## src/rtl/arb_pkg.sv

```systemverilog
// Shared types, sizes and the rotating-priority search used by the 8-way arbiter.
package arb_pkg;

  localparam int unsigned NUM_REQ = 8;
  localparam int unsigned IDX_W   = 3;

  typedef enum logic [0:0] {
    IDLE,
    GRANT
  } arb_state_t;

  // Result of one round-robin search.
  typedef struct packed {
    logic             found;
    logic [IDX_W-1:0] idx;
  } pick_t;

  // First eligible requester at or after ptr, wrapping modulo NUM_REQ.
  // A set bit in mask excludes that requester from this search.
  function automatic pick_t rr_pick(input logic [NUM_REQ-1:0] req,
                                    input logic [IDX_W-1:0]   ptr,
                                    input logic [NUM_REQ-1:0] mask);
    pick_t              res;
    logic [IDX_W-1:0]   cand;
    logic [NUM_REQ-1:0] elig;
    res  = '0;
    elig = req & ~mask;
    // Walk from the far end so the closest hit to ptr is written last.
    for (int i = NUM_REQ - 1; i >= 0; i--) begin
      cand = ptr + IDX_W'(i);
      if (elig[cand]) begin
        res.found = 1'b1;
        res.idx   = cand;
      end
    end
    return res;
  endfunction

endpackage

```

## src/rtl/arb_dec3x8.sv

```systemverilog
// Combinational 3-to-8 decoder with enable; all-zero output while disabled.
module arb_dec3x8
  import arb_pkg::*;
(
  input  logic               en,
  input  logic [IDX_W-1:0]   idx,
  output logic [NUM_REQ-1:0] onehot
);

  // Decode idx to a single set bit when enabled.
  always_comb begin
    onehot = '0;
    if (en) begin
      onehot[idx] = 1'b1;
    end
  end

endmodule

```

## src/rtl/rr_arbiter8.sv

```systemverilog
// Round-robin arbiter for 8 requesters with held, registered one-hot grant.
// Optional grant-hold timeout is built only when ARB_TIMEOUT_EN is defined.
module rr_arbiter8
  import arb_pkg::*;
#(
  parameter int unsigned TIMEOUT = 16
) (
  input  logic               clk,
  input  logic               rst_n,
  input  logic [NUM_REQ-1:0] req,
  output logic [NUM_REQ-1:0] gnt,
  output logic [IDX_W-1:0]   gnt_idx,
  output logic               gnt_valid,
  output logic               timeout
);

  if ((TIMEOUT < 2) || (TIMEOUT > 255)) begin : g_bad_timeout
    $error("rr_arbiter8: TIMEOUT must be within 2..255");
  end

  arb_state_t         state_q, state_d;
  logic [IDX_W-1:0]   ptr_q, ptr_d;
  logic [IDX_W-1:0]   idx_q, idx_d;
  logic               valid_q, valid_d;
  logic [NUM_REQ-1:0] gnt_q, gnt_d;
  logic               arb;
  logic [NUM_REQ-1:0] mask;
  pick_t              pick;

`ifdef ARB_TIMEOUT_EN
  localparam logic [7:0] HoldLast = 8'(TIMEOUT - 1);
  logic [7:0] cnt_q, cnt_d;
  logic       timeout_q, timeout_d;
`endif

  // Next-state: hold while the owner requests, otherwise re-arbitrate this cycle.
  always_comb begin
    state_d = state_q;
    ptr_d   = ptr_q;
    idx_d   = idx_q;
    valid_d = valid_q;
    arb     = 1'b0;
    mask    = '0;
    pick    = '0;
`ifdef ARB_TIMEOUT_EN
    cnt_d     = cnt_q;
    timeout_d = 1'b0;
`endif
    unique case (state_q)
      IDLE: arb = 1'b1;
      GRANT: begin
        if (req[idx_q]) begin
`ifdef ARB_TIMEOUT_EN
          if (cnt_q == HoldLast) begin
            // Forced revoke: the revoked owner sits out this one search.
            arb       = 1'b1;
            mask      = NUM_REQ'(1) << idx_q;
            timeout_d = 1'b1;
          end else begin
            cnt_d = cnt_q + 8'd1;
          end
`endif
        end else begin
          arb = 1'b1;
        end
      end
    endcase
    if (arb) begin
      pick = rr_pick(req, ptr_q, mask);
      if (pick.found) begin
        state_d = GRANT;
        idx_d   = pick.idx;
        valid_d = 1'b1;
        ptr_d   = pick.idx + IDX_W'(1);
`ifdef ARB_TIMEOUT_EN
        cnt_d   = 8'd0;
`endif
      end else begin
        state_d = IDLE;
        valid_d = 1'b0;
      end
    end
  end

  // Decoder runs on next-state values so the registered gnt matches gnt_idx.
  arb_dec3x8 u_dec (
    .en     (valid_d),
    .idx    (idx_d),
    .onehot (gnt_d)
  );

  // State and output registers with synchronous active-low reset.
  always_ff @(posedge clk) begin
    if (!rst_n) begin
      state_q <= IDLE;
      ptr_q   <= '0;
      idx_q   <= '0;
      valid_q <= 1'b0;
      gnt_q   <= '0;
    end else begin
      state_q <= state_d;
      ptr_q   <= ptr_d;
      idx_q   <= idx_d;
      valid_q <= valid_d;
      gnt_q   <= gnt_d;
    end
  end

`ifdef ARB_TIMEOUT_EN
  // Hold counter and one-cycle revoke pulse.
  always_ff @(posedge clk) begin
    if (!rst_n) begin
      cnt_q     <= '0;
      timeout_q <= 1'b0;
    end else begin
      cnt_q     <= cnt_d;
      timeout_q <= timeout_d;
    end
  end
  assign timeout = timeout_q;
`else
  assign timeout = 1'b0;
`endif

  assign gnt       = gnt_q;
  assign gnt_idx   = idx_q;
  assign gnt_valid = valid_q;

endmodule
```

## config.mk

```make
export PLATFORM = asap7
export DESIGN_NAME = rr_arbiter8
export DESIGN_NICKNAME = d
export VERILOG_FILES = /design/src/rtl/arb_pkg.sv /design/src/rtl/arb_dec3x8.sv /design/src/rtl/rr_arbiter8.sv
export SDC_FILE = /design/constraint.sdc
export NUM_CORES = 1
export LEC_CHECK = 0
export BUFFER_PORTS_ARGS = -buffer_cell BUFx4_ASAP7_75t_R
export CORE_MARGIN = 0.5
export CORE_UTILIZATION = 35
export CORNER = BC
export DETAILED_ROUTE_END_ITERATION = 12
export GPL_TIMING_DRIVEN = 1
export PLACE_DENSITY_LB_ADDON = 0.2
export SYNTH_ARGS = -nofsm -noshare
export SYNTH_HDL_FRONTEND = slang
export SYNTH_HIERARCHICAL = 1
export SYNTH_MINIMUM_KEEP_SIZE = 0
export SYNTH_SLANG_ARGS = --single-unit
```

## constraint.sdc

```tcl
# times in ps, capacitances in fF
create_clock -name clk -period 447 [get_ports clk]
set_clock_uncertainty 20 [all_clocks]
set_input_delay 22.35 -clock clk [delete_from_list [all_inputs] [get_ports clk]]
set_output_delay 22.35 -clock clk [all_outputs]
set_load 5 [all_outputs]
```

==> reports/summary.txt, run 1 <==
asr flop ratio synth: 0%
core footprint: 66.48 um^2
Die X: 9.283 um
critical register-to-register path endpoint: gnt[7]$_SDFF_PN0_
final hold viol count: 0
Reg clk slew, reported paths: 21 ps
DRT Pass-1 Iters: 3
Slew Limit Fails: 0
Pint: 0.0003845 W
nets: 239
Top Ports: 23
non-filler cells, final: 288
layout cell share with drive strength beyond 1: 45.18%
DP Wirelength: 369.4 um
CP endpoint kind: flip-flop
drc violations: 0
Initial Util: 36.12%
syn_area_per_cell: 0.1143 um^2
switch share: 46.89%
Cell Area, Synth: 24.01 um^2
Combinational Power Share: 82.2%
CTS tree: built
Tot GR Track Use: 6.813%
final count of negative-setup-slack endpoints: 0
PortBufs: 21
Routed WL: 462 um
die area: 86.17 um^2
Reg-to-Reg Start: ptr_q[1]$_SDFFE_PN0P_
post-layout min period: 353.5 ps
DR WL/cell: 1.604 um
worst hold path type: in2reg
Peak VDD IR: 0.003014 V
commonest cells in the netlist: 23 x INVx1, 22 x NAND2x1, 22 x OA211x2
global-route wire length before repair: 767 um
Worst setup endpoint: gnt[7]$_SDFF_PN0_
Die Y: 9.283 um
# rows: 30
final setup TNS: 0 ps
vias per inst: 6.424
# Post-CTS Setup Buffers: 0
Worst slew margin: 78.84%
kind of critical path: reg2reg
worst-path fanout max: 34
flop-to-flop setup slack: 93 ps
final hold slack: 8.524 ps
Clk pwr share: 4.4%
sequential share of power: 13.4%
R2R depth: 12
dpl cells: 283
M2 wire length: 204 um
Ys Warns: 33
Ant. Diodes: 0
status: finished clean
max_cap viols: 0
top-count cell post-synth: INVx1
count of clock tree sinks: 16
Post-Syn Nets: 220
RSZ-0062 raised after global routing: false
Initial DRC Count: 38
post-synth top area share: 19.43%
max layer used: M5
Clk Tree Root Cell: BUFx2
# hold bufs at CTS: 1
Gate Count Post-Synth: 210
M3 wire len: 227 um
sequential area share after synthesis: 19.43%
Routability Congestion: 0.4998
total grt overflow: 0
pin count of the biggest net entering global routing: 35
Worst-Margin Slew: 67.72 ps
CTS buffer count: 3
Synth cell types: 38
fmax: 2828 MHz
cell taking the most area after synthesis: DFFHQNx1
CP Data Arrival Time: 359 ps
area grow syn2layout: 14.45%
Antenna Nets Post-Route: 0
Lkg Pwr: 17.35 nW
Synth area leaders: DFFHQNx1 19%, OA211x2 11%, NAND2x1 8.0%
Primary FF master, synth: DFFHQNx1
switching component of the power: 0.0003395 W
vias post-DR: 1850
startpoint types: flip-flop
H-Tree Depth: 1
M4 Routed Length: 20 um
Max clock buf depth: 2
post-synthesis register bit count: 16
Pwr Density: 26340 nW/um^2
Layout Utilization: 41.34%
Resized Gates After CTS: 0
Tcrit/Tclk final: 79.09%
number of global-route vias before repair: 1733
crit path from: ptr_q[1]$_SDFFE_PN0P_
worst skew pair latency: 32 ps
Worst Path Required: 452 ps
## area by class of cell
type,count,area (um^2)
fillers,375,39.00
inverters,27,1.254
well taps,60,1.750
tie cells,1,0.04374
multi-input cells,155,16.96
repair buffers,25,2.479
clock buffers,4,0.3353
flip-flops and latches,16,4.666
## per-layer routing
layer / track usage (%) / vias up
M4: 1.515 / 11
M1: - / 780
M3: 13.90 / 67
M6: 0 / 0
M2: 16.17 / 992
M7: 0 / -
M5: 1.233 / 0
## kinds of logic after synthesis
family / share of synthesized area (%)
flip-flops: 19.43
AO/OA/AOI/OAI: 28.72
AND/OR/NAND/NOR: 37.22
XOR/XNOR: 4.675
other: 0.1821
buffers and inverters: 9.775
## worst min path at each step
stage | from | to | cells after the start
2_1_floorplan | rst_n | gnt[2]$_SDFF_PN0_ | 1
3_3_place_gp | rst_n | gnt[2]$_SDFF_PN0_ | 2
3_5_place_dp | rst_n | gnt[2]$_SDFF_PN0_ | 2
4_1_cts | rst_n | gnt[2]$_SDFF_PN0_ | 3
5_1_grt | rst_n | gnt[2]$_SDFF_PN0_ | 3
6_report | rst_n | gnt[2]$_SDFF_PN0_ | 3
## registers in the layout, summed over array words and instances (netlist names)
name and count:
gnt 8, gnt_idx 3, gnt_valid 1, ptr_q 3, state_q 1
## worst max-delay path, stage by stage, from the launching register on
cell      delay [ps]
DFFHQNx1          37
BUFx3             34
NAND2x1           26
XNOR2x2           32
OR3x1             30
AO21x1            22
AND5x1            20
AO211x2           16
AO21x2            22
NAND2x1           12
OA21x2            24
AND4x2            27
AND2x2            15
## power by group through the flow
stage,combinational [W],sequential [W],clock (W)
2_1_floorplan,0.000543,0.0000966,0
3_3_place_gp,0.000595,0.0000995,0
3_5_place_dp,0.000592,0.0000998,0
4_1_cts,0.000594,0.0000974,0.0000326
5_1_grt,0.000619,0.0000983,0.0000342
6_report,0.000595,0.0000973,0.0000317
## cells in the final DEF, fill, tap and decap left out, types with 2 or more instances in the layout
master,Yosys,layout
AND2x2,17,17
AND3x1,3,3
AND4x1,5,5
AND4x2,5,5
AO211x2,2,2
AO21x1,9,9
AO221x1,3,3
AO32x1,2,2
BUFx2,7,4
BUFx3,2,3
BUFx4,0,21
DFFHQNx1,16,16
INVx1,23,23
INVx2,3,3
NAND2x1,22,22
NOR2x1,6,6
NOR3x1,8,8
OA211x2,22,22
OA21x2,9,9
OAI21x1,3,3
OAI22x1,2,2
OR2x2,3,3
OR3x1,16,16
OR5x1,2,2
XNOR2x2,6,6
## stage by stage
step           area (um^2)  power (W)  setup WS [ps]
3_5_place_dp         27.08  0.0006919          95.62
3_3_place_gp         27.08  0.0006944          96.61
2_1_floorplan        24.01  0.0006391          121.0
6_report             27.48  0.0007240          93.46
4_1_cts              27.48  0.0007241          96.91
5_1_grt              27.48  0.0007520          82.19
Power figures use the tool's default switching activity.
==> run 2, diff against run 1 <==
clock period = 350 ps   (was 447 ps; I/O delays follow)
==> run 2 against run 1 <==
Against the previous run: die area unchanged; critical path depth fell by 1; global-route usage decreased by 0.10 points; flip-flop and latch count did not move; worst hold slack lost 4.8 ps; wire length unchanged; power grew 29%; via count is 0.43% lower; largest power group unchanged; utilization up 0.48 points; combinational power up 29%; first-iteration DRC count decreased by 16%; clock power rose by 30%.
==> reports/summary.txt, run 2 (synthesis gave the netlist of run 1 again) <==
Antenna Nets Post-Route: 0 (unchanged)
Worst Path Required: 356 ps (-97 ps)
Tcrit/Tclk final: 97.13% (+18 points)
Largest register FFs: 8 (unchanged)
CP cell instances: BUFx6f -> NAND2x1 -> OA211x2 -> NOR2x1 -> OR3x1 -> OR5x1 -> AND2x2 -> AO21x1 -> INVx2 -> AND4x2 -> AND2x2
DP Wirelength: 377.1 um (+2.1%)
nets: 242 (+1.3%)
global-route wire length before repair: 750 um (-2.2%)
# rows: 30 (unchanged)
Routed WL: 462 um (unchanged)
CTS tree: built
DRT Pass-1 Iters: 4 (+1)
Initial Util: 36.12% (unchanged)
Tot GR Track Use: 6.712% (-0.10 points)
fmax: 2941 MHz (+4.0%)
pin count of the biggest net entering global routing: 35 (unchanged)
vias post-DR: 1842 (-0.43%)
worst skew pair latency: 33 ps (about the same)
core footprint: 66.48 um^2 (unchanged)
max_cap viols: 0 (unchanged)
layout cell share with drive strength beyond 1: 45.89% (+0.71 points)
vias per inst: 6.330 (-1.5%)
PortBufs: 21 (unchanged)
Worst slew margin: 81.61% (+2.8 points)
worst-path fanout max: 34 (unchanged)
Peak VDD IR: 0.004717 V (+57%)
startpoint types: flip-flop
Reg-to-Reg Start: ptr_q[1]$_SDFFE_PN0P_
area grow syn2layout: 15.79%
kind of critical path: reg2reg
DR WL/cell: 1.588 um (-1.0%)
Slew Limit Fails: 0 (unchanged)
Worst setup endpoint: gnt[2]$_SDFF_PN0_
count of clock tree sinks: 16 (unchanged)
most frequent cells in the layout: 23 x INVx1, 22 x NAND2x1, 22 x OA211x2, 21 x BUFx4, 17 x AND2x2
Pwr Density: 33630 nW/um^2 (+28%)
Ant. Diodes: 0 (unchanged)
Routability Congestion: 0.4940 (-1.2%)
Die X: 9.283 um (unchanged)
CP most frequent cell: AND2x2
final setup margin: 10.04 ps (-83.42 ps)
final hold viol count: 0 (unchanged)
CP max stage delay: 40 ps (+3 ps)
Reg clk slew, reported paths: 21 ps (about the same)
R2R depth: 11 (-1)
worst hold path type: in2reg
Placement Setup Slack: 11.78 ps (-83.84 ps)
Clk Tree Root Cell: BUFx2
final setup TNS: 0 ps (unchanged)
post-layout min period: 340.0 ps (-13.58 ps)
status: finished clean
critical register-to-register path endpoint: gnt[2]$_SDFF_PN0_
Max clock buf depth: 2 (unchanged)
Top Ports: 23 (unchanged)
Initial DRC Count: 32 (-16%)
most common library cell in the layout ignoring fill and taps: INVx1
CTS buffer count: 3 (unchanged)
Worst-Margin Slew: 58.84 ps (-8.874 ps)
critical path's slowest cell: DFFHQNx1
Layout Utilization: 41.82% (+0.48 points)
Die Y: 9.283 um (unchanged)
H-Tree Depth: 1 (unchanged)
drc violations: 0 (unchanged)
Lkg Pwr: 17.68 nW (+1.9%)
CP Data Arrival Time: 346 ps (-13 ps)
CP endpoint kind: flip-flop
total grt overflow: 0 (unchanged)
RSZ-0062 raised after global routing: false
number of global-route vias before repair: 1650 (-4.8%)
final count of negative-setup-slack endpoints: 0 (unchanged)
flop-to-flop setup slack: 10 ps (-83 ps)
crit path from: ptr_q[1]$_SDFFE_PN0P_
die area: 86.17 um^2 (unchanged)
final hold slack: 3.747 ps (-4.776 ps)
==> run 2: stage by stage <==
step / area (um^2) / power, W / instances
3_3_place_gp: 27.40 / 0.0008971 / 286
5_1_grt: 27.80 / 0.0009686 / 291
3_5_place_dp: 27.40 / 0.0008944 / 286
4_1_cts: 27.80 / 0.0009354 / 291
2_1_floorplan: 24.01 / 0.0008163 / 210
6_report: 27.80 / 0.0009352 / 291
==> run 2: worst min path at each step <==
stage,cells past startpoint,slack (ps),startpoint,end
CTS,3,3,rst_n,gnt[2]$_SDFF_PN0_
floorplan,1,-0.3,rst_n,gnt[2]$_SDFF_PN0_
global route,3,3,rst_n,gnt[0]$_SDFF_PN0_
global placement,2,29,rst_n,gnt[2]$_SDFF_PN0_
detailed placement,2,29,rst_n,gnt[2]$_SDFF_PN0_
finish,3,4,rst_n,gnt[0]$_SDFF_PN0_
==> run 2: metal layers <==
layer	track usage [%]	vias to the layer above	wire, um
M7	0	-	0
M6	0	0	0
M5	1.183	0	8
M4	1.373	13	19
M3	13.32	60	227
M2	16.52	983	207
M1	-	786	-
==> run 2: layout make-up <==
type | instances | area (um^2)
inverter | 27 | 1.254
timing repair buffer | 28 | 2.799
clock buffer | 4 | 0.3353
fill | 373 | 38.68
tap | 60 | 1.750
sequential | 16 | 4.666
tie | 1 | 0.04374
multi-input combinational | 155 | 16.96
==> run 2: what timing repair did <==
item | 4_1_cts | 5_1_grt
resized for setup | 0 | 0
hold buffers | 1 | 0
setup buffers | 0 | 0
endpoints found under the hold margin | 14 | 0
setup endpoints to repair | 0 | 0
==> run 2: worst max-delay path: cells and delay by family (launching register included) <==
kind	cells	cell delay, ps
buffers and inverters	2	31
AND/OR/NAND/NOR	7	167
AO/OA/AOI/OAI	2	59
flip-flops	1	40
==> run 2: where the power goes <==
group / leakage (nW) / switching [W] / total, W / internal [W]
Clock: 0.217 / 0.0000228 / 0.0000412 / 0.0000185
Combinational: 14.9 / 0.000400 / 0.000769 / 0.000369
Sequential: 2.58 / 0.0000137 / 0.000125 / 0.000111
==> run 3, diff against run 2 <==
ABC_AREA = 1   (was not set)
CORE_UTILIZATION = 59   (was 35)
==> run 3 against run 2 <==
Against the previous run: global-route usage up 3.1 points; critical path depth up 5; maximum frequency rose by 1.6%; die area fell by 35%; area after synthesis increased by 3.6%; utilization rose by 30 points; design area is 3.6% higher; non-clock buffer count is 2 higher; worst hold slack worse by 0.67 ps; setup slack better by 5.3 ps; register-to-register slack better by 5 ps.
==> reports/summary.txt, run 3 <==
max_cap viols: 0 (unchanged)
vias per inst: 5.935 (-6.2%)
number of global-route vias before repair: 1756 (+6.4%)
layout cell share with drive strength beyond 1: 32.20% (-14 points)
drc violations: 0 (unchanged)
Worst slew margin: 81.63% (about the same)
Die Y: 7.494 um (-19%)
CTS tree: built
worst skew pair latency: 31 ps (about the same)
Gate Count Post-Synth: 237 (+13%)
R2R depth: 16 (+5)
most frequent cells in the layout: 41 x INVx1, 35 x NAND2x1, 26 x NOR2x1, 26 x OAI21x1, 22 x AOI21x1
DRT Pass-1 Iters: 2 (-2)
max layer used: M5
post-route cell area: 28.81 um^2 (+3.6%)
Routability Congestion: 0.5280 (+6.9%)
fmax: 2988 MHz (+1.6%)
Initial DRC Count: 33 (+3.1%)
hold depth: 4 (+1)
# Post-CTS Setup Buffers: 0 (unchanged)
CP Data Arrival Time: 341 ps (-5 ps)
worst-path fanout max: 8 (-76%)
Primary FF master, synth: DFFHQNx1
Cell Area, Placed: 28.50 um^2 (+4.0%)
Ant. Diodes: 0 (unchanged)
final count of negative-setup-slack endpoints: 0 (unchanged)
Tot GR Track Use: 9.816% (+3.1 points)
Routed WL: 421 um (-8.9%)
critical hold path startpoint: rst_n
M4 Routed Length: 30 um (+58%)
Ys Warns: 33 (unchanged)
CTS buffer count: 3 (unchanged)
total grt overflow: 0 (unchanged)
post-synth top area share: 18.75% (-0.68 points)
Reg clk slew, reported paths: 20 ps (-2 ps)
M2 wire length: 180 um (-13%)
Top Ports: 23 (unchanged)
DR WL/cell: 1.358 um (-14%)
Initial Util: 62.37% (+26 points)
Synth area leaders: DFFHQNx1 19%, NAND2x1 12%, OAI21x1 12%
post-synthesis register bit count: 16 (unchanged)
RSZ-0062 raised after global routing: false
Tcrit/Tclk final: 95.63% (-1.5 points)
most common library cell in the layout ignoring fill and taps: INVx1
Die X: 7.494 um (-19%)
Max clock buf depth: 2 (unchanged)
H-Tree Depth: 1 (unchanged)
area grow syn2layout: 15.76% (about the same)
CP endpoint kind: flip-flop
Reg-to-Reg Start: ptr_q[0]$_SDFFE_PN0P_
asr flop ratio synth: 0% (unchanged)
M3 wire len: 204 um (-10%)
PortBufs: 21 (unchanged)
Post-Syn Nets: 247 (+12%)
flop-to-flop setup slack: 15 ps (+5 ps)
post-layout min period: 334.7 ps (-5.273 ps)
Hold Path End: ptr_q[1]$_SDFFE_PN0P_
critical register-to-register path endpoint: gnt[2]$_SDFF_PN0_
Synth cell types: 27 (-29%)
final hold viol count: 0 (unchanged)
status: finished clean
# rows: 23 (-23%)
sequential area share after synthesis: 18.75% (-0.68 points)
Slew Limit Fails: 0 (unchanged)
die area: 56.16 um^2 (-35%)
syn_area_per_cell: 0.1050 um^2 (-8.2%)
startpoint types: flip-flop
commonest cells in the netlist: 41 x INVx1, 35 x NAND2x1, 26 x NOR2x1, 26 x OAI21x1, 22 x AOI21x1
nets: 276 (+14%)
worst hold path type: in2reg
cell taking the most area after synthesis: DFFHQNx1
Worst Path Required: 356 ps (about the same)
kind of critical path: reg2reg
final setup TNS: 0 ps (unchanged)
Cell Area, Synth: 24.89 um^2 (+3.6%)
Clk Tree Root Cell: BUFx2
Antenna Nets Post-Route: 0 (unchanged)
DP Wirelength: 366.1 um (-2.9%)
count of clock tree sinks: 16 (unchanged)
top-count cell post-synth: INVx1
vias post-DR: 1840 (-0.11%)
Largest register FFs: 8 (unchanged)
global-route wire length before repair: 721 um (-3.9%)
core footprint: 39.91 um^2 (-40%)
filler instances: 236 (-37%)
pin count of the biggest net entering global routing: 17 (-51%)
Worst-Margin Slew: 58.78 ps (-0.06516 ps)
==> run 3: routing by layer <==
layer	vias to the layer above	track usage, %
M1	785	-
M2	972	23.72
M3	70	20.00
M4	13	2.583
M5	0	1.010
M6	0	0
M7	-	0
==> run 3: worst max-delay path by stage <==
| stage | start | end | slack [ps] | depth (start not counted) |
|---|---|---|---|---|
| global placement | ptr_q[0]$_SDFFE_PN0P_ | gnt[2]$_SDFF_PN0_ | 13 | 16 |
| detailed placement | ptr_q[0]$_SDFFE_PN0P_ | gnt[3]$_SDFF_PN0_ | 8 | 16 |
| finish | ptr_q[0]$_SDFFE_PN0P_ | gnt[2]$_SDFF_PN0_ | 15 | 16 |
| global route | ptr_q[0]$_SDFFE_PN0P_ | gnt[5]$_SDFF_PN0_ | 6 | 16 |
| floorplan | ptr_q[1]$_SDFFE_PN0P_ | gnt[2]$_SDFF_PN0_ | 16 | 15 |
| CTS | ptr_q[0]$_SDFFE_PN0P_ | gnt[2]$_SDFF_PN0_ | 13 | 16 |
==> run 3: per-stage QoR <==
step / hold slack (ps) / cells / worst slack [ps] / util, %
2_1_floorplan: -3.749 / 237 / 15.76 / -
3_3_place_gp: 24.85 / 306 / 12.61 / 71.43
3_5_place_dp: 26.19 / 306 / 8.311 / 71.43
4_1_cts: 1.786 / 310 / 12.64 / 72.16
5_1_grt: 3.053 / 310 / 5.620 / 72.20
6_report: 3.075 / 310 / 15.31 / 72.20
==> run 3: kinds of logic (layout without fill, tap and decap cells) <==
logic type             after synthesis  count (layout)  share of synthesized area (%)
AO/OA/AOI/OAI                       67              67                          30.11
other                                1               1                         0.1757
buffers and inverters               52              79                          11.19
AND/OR/NAND/NOR                     95              95                          35.91
flip-flops                          16              16                          18.75
XOR/XNOR                             6               6                          3.866
==> run 3: area by class of cell <==
cell class                      instances  area, um^2  share of cell area [%]
Sequential cell                        16       4.680                   16.24
Tie cell                                1     0.04374                  0.1518
Timing Repair Buffer                   30       2.974                   10.32
Inverter                               46       2.158                   7.490
Clock buffer                            3      0.2187                  0.7591
Tap cell                               46       1.341                   4.656
Multi-Input combinational cell        168       17.39                   60.37
==> run 3: worst max-delay path, cell delays in order, from the launching register on <==
cell	delay [ps]
DFFHQNx2	57
BUFx3	26
NAND2x1	13
NAND2x1	11
NAND2x1	15
NAND2x1	10
AND2x2	19
NOR2x1	14
AND3x2	27
AOI21x1	22
INVx4	16
NAND2x1	10
AND2x2	22
INVx3	9
NAND2x1	11
NOR2x1	9
AND2x2	15
==> run 3: timing repair <==
| action | 4_1_cts | 5_1_grt |
|---|---|---|
| hold buffers | 1 | 0 |
| setup endpoints to repair | 0 | 5 |
| endpoints found under the hold margin | 15 | 0 |
| resized for setup | 0 | 1 |
Power of run 3 is not shown: default switching activity piles up to over one toggle a cycle in this logic, so the estimate is an artifact.
